### src/rtl/sound_mailbox_ctrl_pkg.sv
// Shared definitions for the 68k<->Z80 sound mailbox controller:
// NMI sequencer state encoding and default parameter values.
package snd_pkg;

  typedef enum logic [1:0] {
    ST_IDLE  = 2'd0,
    ST_PULSE = 2'd1,
    ST_WAIT  = 2'd2
  } snd_state_e;

  localparam int SYNC_STAGES_DEF = 2;
  localparam int NMI_PULSE_DEF   = 8;

endpackage

### src/rtl/sound_mailbox_ctrl_if.sv
// Pin-level bundle between the mailbox controller and the 68k / Z80 decode.
// Handshake: every n* strobe is an asynchronous active-low pulse with no
// ready/ack; a strobe must stay at each level for at least one CLK_24M cycle,
// and the associated data (RW, M68K_DATA_IN, SDD_IN) must be stable from the
// strobe edge until SYNC_STAGES+1 cycles later, when the event takes effect.
interface sound_mailbox_ctrl_if;

  logic       nICOMZONE;
  logic       RW;
  logic [7:0] M68K_DATA_IN;
  logic [7:0] SDD_IN;
  logic       nSDZ80R;
  logic       nSDZ80W;
  logic       nSDZ80CLR;
  logic       nNMI_EN_W;
  logic       nNMI_DIS_W;
  logic [7:0] CMD_DATA;
  logic [7:0] REP_DATA;
  logic       nZ80NMI;
  logic       nSDW;
  logic       CMD_PENDING;
  logic       CMD_OVERRUN;

  // Bus side: 68k / Z80 decode logic.
  modport master (
    output nICOMZONE, RW, M68K_DATA_IN, SDD_IN,
    output nSDZ80R, nSDZ80W, nSDZ80CLR, nNMI_EN_W, nNMI_DIS_W,
    input  CMD_DATA, REP_DATA, nZ80NMI, nSDW, CMD_PENDING, CMD_OVERRUN
  );

  // Controller side.
  modport slave (
    input  nICOMZONE, RW, M68K_DATA_IN, SDD_IN,
    input  nSDZ80R, nSDZ80W, nSDZ80CLR, nNMI_EN_W, nNMI_DIS_W,
    output CMD_DATA, REP_DATA, nZ80NMI, nSDW, CMD_PENDING, CMD_OVERRUN
  );

endinterface

### src/rtl/sound_mailbox_ctrl_strobe_sync.sv
// Synchroniser plus edge detector for one asynchronous active-low strobe.
// Idle level is high, so all flops reset to 1 and no edge is seen at reset.
module strobe_sync
  import snd_pkg::*;
#(
  parameter int SYNC_STAGES = SYNC_STAGES_DEF
) (
  input  logic clk,
  input  logic rst,
  input  logic async_in,
  output logic level,
  output logic fall,
  output logic rise
);

  logic [SYNC_STAGES-1:0] sync_q;
  logic                   prev_q;

  // Shift the pin through the synchroniser and keep the previous synced level.
  always_ff @(posedge clk) begin
    if (rst) begin
      sync_q <= '1;
      prev_q <= 1'b1;
    end else begin
      sync_q <= {sync_q[SYNC_STAGES-2:0], async_in};
      prev_q <= sync_q[SYNC_STAGES-1];
    end
  end

  assign level = sync_q[SYNC_STAGES-1];
  assign fall  = prev_q & ~level;
  assign rise  = ~prev_q & level;

endmodule

### src/rtl/sound_mailbox_ctrl.sv
// 68k<->Z80 sound mailbox controller: command/reply latches, pending and
// overrun status, NMI enable and the NMI pulse sequencer.
module sound_mailbox_ctrl
  import snd_pkg::*;
#(
  parameter int SYNC_STAGES = SYNC_STAGES_DEF,
  parameter int NMI_PULSE   = NMI_PULSE_DEF
) (
  input  logic                 CLK_24M,
  input  logic                 RESET,
  sound_mailbox_ctrl_if.slave  mb,
  output snd_state_e           dbg_state,
  output logic                 dbg_nmi_en
);

  // Strobe index: 0 nICOMZONE, 1 nSDZ80R, 2 nSDZ80W, 3 nSDZ80CLR,
  // 4 nNMI_EN_W, 5 nNMI_DIS_W.
  logic [5:0] raw, lvl, fall, rise;

  assign raw = {mb.nNMI_DIS_W, mb.nNMI_EN_W, mb.nSDZ80CLR,
                mb.nSDZ80W, mb.nSDZ80R, mb.nICOMZONE};

  for (genvar g = 0; g < 6; g++) begin : g_sync
    strobe_sync #(.SYNC_STAGES(SYNC_STAGES)) u_sync (
      .clk      (CLK_24M),
      .rst      (RESET),
      .async_in (raw[g]),
      .level    (lvl[g]),
      .fall     (fall[g]),
      .rise     (rise[g])
    );
  end

  logic unused_edges;
  assign unused_edges = ^{lvl, rise[5:3], rise[1:0], fall[2]};

  logic [SYNC_STAGES-1:0] rw_q;
  logic [7:0]             m68k_q;
  logic [7:0]             sdd_q;

  // RW runs through its own chain so it lines up with the synced nICOMZONE;
  // both data buses get a one-cycle registered copy.
  always_ff @(posedge CLK_24M) begin
    if (RESET) begin
      rw_q   <= '1;
      m68k_q <= 8'h00;
      sdd_q  <= 8'h00;
    end else begin
      rw_q   <= {rw_q[SYNC_STAGES-2:0], mb.RW};
      m68k_q <= mb.M68K_DATA_IN;
      sdd_q  <= mb.SDD_IN;
    end
  end

  logic ev_cmd_wr, ev_cmd_rd, ev_rep_wr, ev_clr, ev_en, ev_dis;

  assign ev_cmd_wr = fall[0] & ~rw_q[SYNC_STAGES-1];
  assign ev_cmd_rd = fall[1];
  assign ev_rep_wr = rise[2];
  assign ev_clr    = fall[3];
  assign ev_en     = fall[4];
  assign ev_dis    = fall[5];

  logic [7:0] cmd_q, rep_q;
  logic       pending_q, overrun_q, sdw_n_q, nmi_en_q;

  // Mailbox latches and status; clear, then read, then write (later wins).
  always_ff @(posedge CLK_24M) begin
    if (RESET) begin
      cmd_q     <= 8'h00;
      rep_q     <= 8'h00;
      pending_q <= 1'b0;
      overrun_q <= 1'b0;
      sdw_n_q   <= 1'b1;
    end else begin
      sdw_n_q <= ~ev_cmd_wr;
      if (ev_rep_wr) rep_q <= sdd_q;
      if (ev_clr) begin
        cmd_q     <= 8'h00;
        pending_q <= 1'b0;
        overrun_q <= 1'b0;
      end
      if (ev_cmd_rd) pending_q <= 1'b0;
      if (ev_cmd_wr) begin
        cmd_q     <= m68k_q;
        pending_q <= 1'b1;
        // Overrun only when the old command is still unread after clear/read.
        if (pending_q && !ev_clr && !ev_cmd_rd) overrun_q <= 1'b1;
      end
    end
  end

  // NMI enable flop; disable wins when both arrive together.
  always_ff @(posedge CLK_24M) begin
    if (RESET)       nmi_en_q <= 1'b0;
    else if (ev_dis) nmi_en_q <= 1'b0;
    else if (ev_en)  nmi_en_q <= 1'b1;
  end

  snd_state_e state_q, state_d;
  logic [7:0] cnt_q;
  logic       issued_q;
  logic       enter_pulse;

  // FSM state register.
  always_ff @(posedge CLK_24M) begin
    if (RESET) state_q <= ST_IDLE;
    else       state_q <= state_d;
  end

  // FSM next state. A write while waiting clears issued_q and re-arms.
  always_comb begin
    state_d = state_q;
    case (state_q)
      ST_IDLE:  if (nmi_en_q && pending_q && !issued_q) state_d = ST_PULSE;
      ST_PULSE: if (cnt_q == 8'd0) state_d = ST_WAIT;
      ST_WAIT:  if (!pending_q || !issued_q) state_d = ST_IDLE;
      default:  state_d = ST_IDLE;
    endcase
  end

  // FSM outputs: NMI is low only while pulsing.
  always_comb begin
    mb.nZ80NMI = 1'b1;
    if (state_q == ST_PULSE) mb.nZ80NMI = 1'b0;
  end

  assign enter_pulse = (state_q == ST_IDLE) && (state_d == ST_PULSE);

  // Pulse-width counter and the per-command "NMI issued" flag.
  always_ff @(posedge CLK_24M) begin
    if (RESET) begin
      cnt_q    <= 8'd0;
      issued_q <= 1'b0;
    end else begin
      if (enter_pulse)                              cnt_q <= 8'(NMI_PULSE - 1);
      else if (state_q == ST_PULSE && cnt_q != 8'd0) cnt_q <= cnt_q - 8'd1;
      if (ev_cmd_wr)        issued_q <= 1'b0;
      else if (enter_pulse) issued_q <= 1'b1;
    end
  end

  assign mb.CMD_DATA    = cmd_q;
  assign mb.REP_DATA    = rep_q;
  assign mb.nSDW        = sdw_n_q;
  assign mb.CMD_PENDING = pending_q;
  assign mb.CMD_OVERRUN = overrun_q;
  assign dbg_state      = state_q;
  assign dbg_nmi_en     = nmi_en_q;

endmodule

### src/flat_wrapper.sv
// flat-port wrapper written by rule: the top's interface ports become plain ports
module sound_mailbox_ctrl_flat import snd_pkg::*;
#(
  parameter int SYNC_STAGES = SYNC_STAGES_DEF,
  parameter int NMI_PULSE   = NMI_PULSE_DEF
)
  (CLK_24M, RESET, dbg_state, dbg_nmi_en, mb_nICOMZONE, mb_RW, mb_M68K_DATA_IN, mb_SDD_IN, mb_nSDZ80R, mb_nSDZ80W, mb_nSDZ80CLR, mb_nNMI_EN_W, mb_nNMI_DIS_W, mb_CMD_DATA, mb_REP_DATA, mb_nZ80NMI, mb_nSDW, mb_CMD_PENDING, mb_CMD_OVERRUN);
  sound_mailbox_ctrl_if mb_i ();
  input  logic CLK_24M;
  input  logic RESET;
  output snd_state_e dbg_state;
  output logic dbg_nmi_en;
  input wire logic [$bits(mb_i.nICOMZONE)-1:0] mb_nICOMZONE;
  input wire logic [$bits(mb_i.RW)-1:0] mb_RW;
  input wire logic [$bits(mb_i.M68K_DATA_IN)-1:0] mb_M68K_DATA_IN;
  input wire logic [$bits(mb_i.SDD_IN)-1:0] mb_SDD_IN;
  input wire logic [$bits(mb_i.nSDZ80R)-1:0] mb_nSDZ80R;
  input wire logic [$bits(mb_i.nSDZ80W)-1:0] mb_nSDZ80W;
  input wire logic [$bits(mb_i.nSDZ80CLR)-1:0] mb_nSDZ80CLR;
  input wire logic [$bits(mb_i.nNMI_EN_W)-1:0] mb_nNMI_EN_W;
  input wire logic [$bits(mb_i.nNMI_DIS_W)-1:0] mb_nNMI_DIS_W;
  output wire logic [$bits(mb_i.CMD_DATA)-1:0] mb_CMD_DATA;
  output wire logic [$bits(mb_i.REP_DATA)-1:0] mb_REP_DATA;
  output wire logic [$bits(mb_i.nZ80NMI)-1:0] mb_nZ80NMI;
  output wire logic [$bits(mb_i.nSDW)-1:0] mb_nSDW;
  output wire logic [$bits(mb_i.CMD_PENDING)-1:0] mb_CMD_PENDING;
  output wire logic [$bits(mb_i.CMD_OVERRUN)-1:0] mb_CMD_OVERRUN;
  assign mb_i.nICOMZONE = mb_nICOMZONE;
  assign mb_i.RW = mb_RW;
  assign mb_i.M68K_DATA_IN = mb_M68K_DATA_IN;
  assign mb_i.SDD_IN = mb_SDD_IN;
  assign mb_i.nSDZ80R = mb_nSDZ80R;
  assign mb_i.nSDZ80W = mb_nSDZ80W;
  assign mb_i.nSDZ80CLR = mb_nSDZ80CLR;
  assign mb_i.nNMI_EN_W = mb_nNMI_EN_W;
  assign mb_i.nNMI_DIS_W = mb_nNMI_DIS_W;
  assign mb_CMD_DATA = mb_i.CMD_DATA;
  assign mb_REP_DATA = mb_i.REP_DATA;
  assign mb_nZ80NMI = mb_i.nZ80NMI;
  assign mb_nSDW = mb_i.nSDW;
  assign mb_CMD_PENDING = mb_i.CMD_PENDING;
  assign mb_CMD_OVERRUN = mb_i.CMD_OVERRUN;
  sound_mailbox_ctrl #(.SYNC_STAGES(SYNC_STAGES), .NMI_PULSE(NMI_PULSE)) u_core (.CLK_24M(CLK_24M), .RESET(RESET), .mb(mb_i), .dbg_state(dbg_state), .dbg_nmi_en(dbg_nmi_en));
endmodule
### config.mk
export PLATFORM = asap7
export DESIGN_NAME = sound_mailbox_ctrl_flat
export DESIGN_NICKNAME = d
export VERILOG_FILES = /design/src/rtl/sound_mailbox_ctrl_pkg.sv /design/src/rtl/sound_mailbox_ctrl_if.sv /design/src/rtl/sound_mailbox_ctrl_strobe_sync.sv /design/src/rtl/sound_mailbox_ctrl.sv /design/src/flat_wrapper.sv
export SDC_FILE = /design/constraint.sdc
export NUM_CORES = 1
export LEC_CHECK = 0
export BUFFER_PORTS_ARGS = -buffer_cell BUFx2_ASAP7_75t_R
export CORE_MARGIN = 3
export CORE_UTILIZATION = 54
export CORNER = WC
export DETAILED_ROUTE_END_ITERATION = 6
export GPL_TIMING_DRIVEN = 0
export PLACE_DENSITY = 0.9
export SLEW_MARGIN = 10
export SYNTH_ARGS = -nofsm -noshare
export SYNTH_HDL_FRONTEND = slang
export SYNTH_HIERARCHICAL = 1
export SYNTH_MINIMUM_KEEP_SIZE = 0
export SYNTH_SLANG_ARGS = --single-unit
### constraint.sdc
# times in ps, capacitances in fF
create_clock -name CLK_24M -period 415 [get_ports CLK_24M]
set_input_delay 62.25 -clock CLK_24M [delete_from_list [all_inputs] [get_ports CLK_24M]]
set_output_delay 62.25 -clock CLK_24M [all_outputs]
set_load 1 [all_outputs]
==> key figures, run 1 <==
Worst setup path
  – Kind of cell adding the most delay to the critical path: flip-flops
  – Slowest cell on crit path: DFFHQNx1
  – Crit path max fanout: 6
  – Worst Path Arrival: 311 ps
  – Crit path cell chain: INVx5, AND2x4, INVx6, BUFx2
  – Crit start category: flip-flop
  – CP Class: flip-flop to primary output
  – Critical path capture point type: primary output
  – Buffer and inverter count on the worst path: 3
  – Max stage delay on crit path: 109 ps
  – Critical path required time: 353 ps

Layout
  – Number of nets in the layout: 358
  – Layout area overhead: 23.3%
  – Non-filler instance count after layout: 394
  – Share of layout cells above drive strength 1: 49.4%
  – Layout fillers: 303
  – Antenna diodes: 0
  – Multi-input gate area: 12.4 um^2
  – Reg area: 19.5 um^2

Synth
  – Gate Count Post-Synth: 252
  – Avg Cell Area, Syn: 0.143 um^2
  – Synth Warn #: 39
  – Mapped Nets: 277
  – Synthesized cell area: 36.0 um^2

GRT
  – Gr usage total: 4.28%
  – Vias in the first global route: 2,286
  – First-pass GRT wire length: 1060 um
  – GRT overflow: 0
  – Largest net degree at the start of global routing: 14

STA
  – Accumulated negative setup slack: 0 ps
  – RSZ-0062 raised after global routing: false
  – Hold Fails Final Rpt: 0
  – Final slew viol count: 0
  – Setup ws final: 41.7 ps
  – Fin Clk Skew: 7.85 ps
  – Hold slack: 17.8 ps
  – Final min period: 373 ps
  – Slew HR: 71.2%
  – Measured slew at the worst slew-check pin: 92.1 ps
  – Fin crit share: 90.0%
  – Fmax: 2680 MHz
  – Final setup fails: 0

Pwr
  – Switching portion of total power: 21.3%
  – Share of power burned in registers: 56.5%
  – Max IR drop VDD: 1.91 mV
  – Leak: 599 nW
  – Clock power share: 36.5%
  – Internal cell power: 0.000216 W
  – Switching power total: 0.0000589 W
  – Logic gate share of total power: 7.0%
  – Pwr per Cell Area: 6210 mW/mm^2

Clock network
  – Sink Count: 67
  – CTS max path bufs: 2
  – Clk slew on worst S/H paths: 48 ps
  – CTS Root Cell: BUFx2
  – Post-CTS sizing: 0
  – CTS Buf Count: 9
  – Clock Latency Late Sink: 92 ps
  – Htree depth: 3
  – CTS tree: built

Drt
  – Pre-antenna DRT Iters: 2
  – Drt first-iter violations: 85
  – Number of vias per cell: 5.69
  – Routed length per instance: 1.67 um
  – DR DRC count: 0
  – Vias: 2,241
  – Post-DRT Antenna Nets: 0
  – Final wirelength: 657 um

Die
  – Initial Utilization: 56.8%
  – Die height: 14.2 um
  – Die width: 14.2 um
  – Row cnt: 29
  – Die Footprint: 201 um^2
  – Boundary pin count: 48
  – Core Area: 63.4 um^2

Status
  – Status: finished, final reports clean

Placed design
  – Placed cells: 357
  – Final HPWL DP: 491 um
  – DP Worst Slack: 36.6 ps
  – Routability congestion estimate: 0.542
  – IO buf count: 47

Hold path
  – Hold WC Path Type: input port to flip-flop

Flow run
  – MaxCap Viol Count: 0
-- worst register-to-register path, stage delays in order, from the launching register on --
cell      delay (ps)
DFFHQNx1         110
INVx5             17
AND2x4            28
BUFx2             44
BUFx2             57
NAND2x1           27
OA211x2           40
BUFx2             26
-- flip-flops by register name (all words and copies together) (netlist names) --
register,flops
u_core/g_sync.u_sync/sync_q,12
u_core/cnt_q,8
u_core/m68k_q,8
u_core/mb.CMD_DATA,8
u_core/mb.REP_DATA,8
u_core/sdd_q,8
u_core/g_sync.u_sync/prev_q,6
u_core/dbg_state,2
u_core/rw_q,2
u_core/dbg_nmi_en,1
u_core/issued_q,1
u_core/mb.CMD_OVERRUN,1
u_core/mb.CMD_PENDING,1
u_core/mb.nSDW,1
-- path summary, 6_finish.rpt --
path / start / endpoint / slack [ps] / cells after the start
worst min-delay path: mb_M68K_DATA_IN[5] / u_core/m68k_q[5]$_SDFF_PP0_ / 18 / 3
worst max register to register: u_core/g_sync[2].u_sync/sync_q[1]$_SDFF_PP1_ / u_core/mb.REP_DATA[7]$_SDFFE_PP0P_ / 49 / 7
worst min register to register: u_core/g_sync[4].u_sync/sync_q[0]$_SDFF_PP1_ / u_core/g_sync[4].u_sync/sync_q[1]$_SDFF_PP1_ / 62 / 1
worst max-delay path: u_core/dbg_state[0]$_SDFF_PP0_ / mb_nZ80NMI / 42 / 4
-- layer usage --
layer | vias to the layer above | global-route usage [%] | wire, um
M2 | 1144 | 7.69 | 230
M3 | 117 | 8.40 | 308
M7 | - | 0 | 0
M6 | 0 | 0 | 0
M4 | 36 | 2.47 | 69
M5 | 0 | 2.41 | 48
M1 | 944 | - | -
-- layout make-up --
type                            instances  area share (%)
Timing Repair Buffer                   70            11.5
Multi-Input combinational cell        120            27.9
Buffer                                 20            3.64
Clock buffer                           14            3.61
Sequential cell                        67            44.0
Inverter                               45            5.58
Tap cell                               58            3.81
-- what timing repair did --
item,4_1_cts,5_1_grt
hold endpoints to repair,23,0
hold buffers,23,0
setup buffers,0,0
-- cells in the final DEF (no fill, tap or decap), drive strengths merged, types with 2 or more instances in the layout --
cell	count
BUF	104
OR4	3
INV	45
AOI211	2
NAND2	30
OAI22	8
AND3	9
NOR2	6
OA21	4
DFFHQN	67
AOI21	2
AND2	24
OR2	8
AND4	5
OR5	2
OR3	2
OA211	11
-- stage by stage --
stage / util (%) / total power (W) / cell area, um^2
after floorplan: - / 0.000173 / 36.0
after global placement: 64.9 / 0.000178 / 41.1
after detailed placement: 64.9 / 0.000178 / 41.1
after CTS: 70.0 / 0.000277 / 44.4
after global routing: 70.0 / 0.000283 / 44.4
final: 70.0 / 0.000276 / 44.4
-- power groups by stage --
stage               Combinational, W  Sequential (W)  Clock, W
finish                     0.0000193        0.000156  0.000101
global route               0.0000205        0.000156  0.000107
CTS                        0.0000194        0.000156  0.000101
detailed placement         0.0000164        0.000162         0
global placement           0.0000161        0.000162         0
floorplan                  0.0000111        0.000162         0
No activity file was read; power rests on OpenSTA's default activity.
==> run 2, diff against run 1 <==
- CORE_UTILIZATION: 54 -> 40
- PLACE_DENSITY: 0.9 -> 0.74
==> key figures, run 2 (synthesis gave the netlist of run 1 again) <==
Hold path
  – HP Start: mb_SDD_IN[7]
  – Hold WC Path Type: input port to flip-flop
  – Hold path cells: 3

STA
  – Accumulated negative setup slack: 0 ps
  – Final min period: 378 ps
  – Final setup fails: 0
  – Hold slack: 13.3 ps
  – Hold Fails Final Rpt: 0
  – RSZ-0062 raised after global routing: false
  – Final slew viol count: 0
  – Slew HR: 71.5%
  – Fin Clk Skew: 9.53 ps
  – Fmax: 2650 MHz
  – Measured slew at the worst slew-check pin: 91.0 ps
  – Fin crit share: 91.0%

Drt
  – Pre-antenna DRT Iters: 4
  – Number of vias per cell: 5.35
  – Drt first-iter violations: 91
  – Routed length per instance: 1.55 um
  – DR DRC count: 0
  – Post-DRT Antenna Nets: 0
  – Vias: 2,171
  – Final wirelength: 631 um

Worst setup path
  – FF-to-FF Start: u_core/g_sync[2].u_sync/sync_q[1]$_SDFF_PP1_
  – Reg2reg setup slack: 50 ps
  – Crit path cell chain: INVx5, AND2x4, INVx6, BUFx2
  – Kind of cell adding the most delay to the critical path: flip-flops
  – Worst Reg-to-Reg Cells: 7
  – Critical Path Start: u_core/dbg_state[0]$_SDFF_PP0_
  – Crit path max fanout: 6
  – Buffer and inverter count on the worst path: 3
  – Worst Path Arrival: 315 ps
  – Max stage delay on crit path: 111 ps
  – Critical path required time: 353 ps
  – Slowest cell on crit path: DFFHQNx1
  – CP Class: flip-flop to primary output
  – Critical path capture point type: primary output
  – Crit start category: flip-flop
  – CP Depth: 4

Layout
  – Antenna diodes: 0
  – Number of nets in the layout: 358
  – Biggest register: u_core/g_sync.u_sync/sync_q
  – Layout fillers: 440
  – Share of layout cells above drive strength 1: 49.7%
  – Commonest non-fill, non-tap cell in the layout: BUFx2
  – Fin util: 51.3%
  – Finished Cell Area: 44.5 um^2
  – Max reg flops: 12
  – Layout area overhead: 23.5%
  – Multi-input gate area: 12.4 um^2
  – Most frequent cells in the layout: 98 x BUFx2, 67 x DFFHQNx1, 36 x INVx1, 30 x NAND2x1, 22 x AND2x2
  – Reg area: 19.5 um^2

Pwr
  – Pwr per Cell Area: 5880 mW/mm^2
  – Clock power share: 33.1%
  – Leak: 592 nW
  – Tot Pwr: 0.000262 W
  – Internal cell power: 0.000199 W
  – Logic gate share of total power: 7.3%
  – Share of power burned in registers: 59.6%
  – Max IR drop VDD: 1.87 mV
  – Switching portion of total power: 23.8%
  – Switching power total: 0.0000622 W

GRT
  – GRT overflow: 0
  – Vias in the first global route: 2,139
  – Gr usage total: 3.29%
  – First-pass GRT wire length: 1010 um
  – Largest net degree at the start of global routing: 14

Die
  – Die Footprint: 240 um^2
  – Initial Utilization: 41.5%
  – Die width: 15.5 um
  – Row cnt: 34
  – Boundary pin count: 48
  – Die height: 15.5 um
  – Core Area: 86.8 um^2

Clock network
  – CTS Root Cell: BUFx2
  – Post-CTS sizing: 0
  – Setup bufs post-CTS: 0
  – Sink Count: 67
  – CTS tree: built
  – Quantity of hold-fixing buffers added after cts: 23
  – CTS max path bufs: 2
  – CTS Buf Count: 9
  – Clock Latency Late Sink: 94 ps
  – Htree depth: 3
  – Clk slew on worst S/H paths: 55 ps

Placed design
  – Final HPWL DP: 487 um
  – IO buf count: 47
  – Routability congestion estimate: 0.542
  – Instance area at placement: 41.4 um^2

Status
  – Status: finished, final reports clean

Flow run
  – MaxCap Viol Count: 0
## run 2: cell types whose count changed in the layout (fill, tap and decap cells not counted), sizes merged
cell / change
INV: +3
BUF: -1
## run 2: layout make-up
type / instances / area share [%]
clock buffers: 13 / 2.52
multi-input cells: 120 / 27.8
clock inverters: 3 / 0.557
repair buffers: 70 / 11.5
well taps: 68 / 4.46
inverters: 45 / 5.57
plain buffers: 20 / 3.64
flip-flops and latches: 67 / 43.9
## run 2: metrics by stage
step / setup WS [ps] / std cells
floorplan: 72.9 / 252
global placement: 35.6 / 367
detailed placement: 33.1 / 367
CTS: 31.7 / 406
global route: 17.6 / 406
finish: 37.3 / 406
## run 2: layer usage
layer	wire, um	up-vias	global-route usage [%]
M2	223	1096	5.84
M1	-	946	-
M6	0	0	0
M7	0	-	0
M5	63	0	2.47
M4	68	38	2.17
M3	276	91	5.88
## run 2: final timing paths
check,to
min reg2reg,u_core/g_sync[2].u_sync/sync_q[1]$_SDFF_PP1_
max reg2reg,u_core/mb.REP_DATA[7]$_SDFFE_PP0P_
min,u_core/sdd_q[7]$_SDFF_PP0_
max,mb_nZ80NMI
## run 2: worst reg2reg max path: cells and delay by family (launching register included)
kind / cells / stage delay, ps
AO/OA/AOI/OAI: 1 / 41
buffers and inverters: 4 / 143
flip-flops: 1 / 110
AND/OR/NAND/NOR: 2 / 55
## run 2: power groups by stage
stage          sequential (W)  combinational, W  clock [W]
2_1_floorplan        0.000162         0.0000111          0
3_5_place_dp         0.000162         0.0000164          0
6_report             0.000156         0.0000191  0.0000866
3_3_place_gp         0.000162         0.0000162          0
5_1_grt              0.000156         0.0000203  0.0000931
4_1_cts              0.000156         0.0000194  0.0000880
==> run 3, diff against run 2 <==
- CELL_PAD_IN_SITES_DETAIL_PLACEMENT: unset -> 1
- CELL_PAD_IN_SITES_GLOBAL_PLACEMENT: unset -> 1
- PLACE_DENSITY: 0.74 -> 0.85
==> key figures, run 3 (synthesis gave the netlist of run 1 again) <==
Layout
  – Antenna diodes: 0
  – Max reg flops: 12
  – Commonest non-fill, non-tap cell in the layout: BUFx2
  – Most frequent cells in the layout: 96 x BUFx2, 67 x DFFHQNx1, 36 x INVx1, 30 x NAND2x1, 22 x AND2x2
  – Share of layout cells above drive strength 1: 49.6%
  – Layout fillers: 595
  – Biggest register: u_core/g_sync.u_sync/sync_q
  – Number of nets in the layout: 358
  – Finished Cell Area: 44.7 um^2
  – Layout area overhead: 24.0%

Drt
  – Post-DRT Antenna Nets: 0
  – Pre-antenna DRT Iters: 2
  – Drt first-iter violations: 44
  – Vias: 2,216
  – Final wirelength: 702 um
  – DR DRC count: 0
  – Number of vias per cell: 5.47
  – Routed length per instance: 1.73 um

Die
  – Die Footprint: 240 um^2
  – Die width: 15.5 um
  – Boundary pin count: 48
  – Die height: 15.5 um
  – Row cnt: 34
  – Initial Utilization: 41.5%
  – Core Area: 86.8 um^2

Hold path
  – Min-Delay Endpoint: u_core/m68k_q[7]$_SDFF_PP0_
  – Hold WC Path Type: input port to flip-flop
  – Hold path cells: 3
  – HP Start: mb_M68K_DATA_IN[7]

Clock network
  – Post-CTS sizing: 0
  – Sink Count: 67
  – CTS tree: built
  – Htree depth: 3
  – Clock Latency Late Sink: 96 ps
  – Quantity of hold-fixing buffers added after cts: 23
  – Clk slew on worst S/H paths: 52 ps
  – CTS Root Cell: BUFx2
  – CTS max path bufs: 2
  – CTS Buf Count: 9
  – Setup bufs post-CTS: 0

Worst setup path
  – Buffer and inverter count on the worst path: 3
  – Worst Reg-to-Reg Cells: 7
  – Reg2reg setup slack: 45 ps
  – Critical path capture point type: primary output
  – Slowest cell on crit path: DFFHQNx1
  – Crit start category: flip-flop
  – Max stage delay on crit path: 108 ps
  – FF-to-FF Start: u_core/g_sync[2].u_sync/sync_q[1]$_SDFF_PP1_
  – CP Class: flip-flop to primary output
  – Crit path max fanout: 6
  – Worst Path Arrival: 314 ps
  – Crit path cell chain: INVx5, AND2x4, INVx6, BUFx2
  – Critical path required time: 353 ps
  – RR Endpoint: u_core/mb.REP_DATA[7]$_SDFFE_PP0P_
  – Kind of cell adding the most delay to the critical path: flip-flops

Pwr
  – Leak: 598 nW
  – Max IR drop VDD: 2.07 mV
  – Pwr per Cell Area: 6120 mW/mm^2

GRT
  – Vias in the first global route: 2,321
  – GRT overflow: 0
  – Largest net degree at the start of global routing: 14
  – First-pass GRT wire length: 1100 um
  – Gr usage total: 3.65%

STA
  – Slew HR: 70.9%
  – RSZ-0062 raised after global routing: false
  – Accumulated negative setup slack: 0 ps
  – Hold Fails Final Rpt: 0
  – Setup ws final: 38.8 ps
  – Final slew viol count: 0
  – Fmax: 2660 MHz
  – Final setup fails: 0
  – Final min period: 376 ps
  – Fin crit share: 90.6%
  – Measured slew at the worst slew-check pin: 93.2 ps
  – Fin Clk Skew: 8.48 ps

Placed design
  – DP Worst Slack: 33.7 ps
  – Instance area at placement: 41.4 um^2
  – Final HPWL DP: 529 um
  – IO buf count: 47
  – Routability congestion estimate: 0.525

Status
  – Status: finished, final reports clean

Flow run
  – MaxCap Viol Count: 0
## run 3: changes by cell type in the layout (fill, tap and decap cells not counted), sizes merged
cell / previous run / this run
INV: 48 / 47
## run 3: routing by layer
metal / wire (um) / global-route usage (%) / part of all wire, %
M2: 247 / 6.40 / 35
M3: 337 / 7.10 / 48
M4: 68 / 2.24 / 9.7
M5: 48 / 2.22 / 6.8
M6: 0 / 0 / 0
M7: 0 / 0 / 0
## run 3: per-stage QoR
step                      hold WS, ps  power, W  utilization [%]  cells
after CTS                        8.42  0.000275             51.5    405
after global routing            0.982  0.000282             51.5    405
after detailed placement         68.3  0.000179             47.7    367
after global placement           67.4  0.000178             47.7    367
after floorplan                  67.4  0.000173                -    252
final                            13.7  0.000273             51.5    405
## run 3: worst register-to-register path: stages, from the launching register on
cell      delay (ps)
DFFHQNx1         110
INVx5             16
AND2x4            28
BUFx2             44
BUFx2             59
NAND2x1           27
OA211x2           41
BUFx2             26
## run 3: worst max-delay path by stage
stage,from,to,depth (start not counted)
2_1_floorplan,u_core/g_sync[2].u_sync/sync_q[1]$_SDFF_PP1_,u_core/mb.REP_DATA[7]$_SDFFE_PP0P_,7
4_1_cts,u_core/dbg_state[0]$_SDFF_PP0_,mb_nZ80NMI,4
3_3_place_gp,RESET,u_core/dbg_state[1]$_SDFF_PP0_,6
6_report,u_core/dbg_state[0]$_SDFF_PP0_,mb_nZ80NMI,4
3_5_place_dp,RESET,u_core/dbg_state[1]$_SDFF_PP0_,6
5_1_grt,u_core/dbg_state[0]$_SDFF_PP0_,mb_nZ80NMI,4
## run 3: power by group
group	switching, W	internal (W)
combinational	0.00000803	0.0000109
sequential	0.00000265	0.000153
clock	0.0000520	0.0000462
total	0.0000627	0.000210
## run 3: final cells by class
type / count / area (um^2) / area share (%)
plain buffers: 20 / 1.62 / 3.62
clock buffers: 13 / 1.39 / 3.10
clock inverters: 2 / 0.175 / 0.392
inverters: 45 / 2.48 / 5.55
multi-input cells: 120 / 12.4 / 27.7
flip-flops and latches: 67 / 19.5 / 43.7
well taps: 68 / 1.98 / 4.44
repair buffers: 70 / 5.10 / 11.4
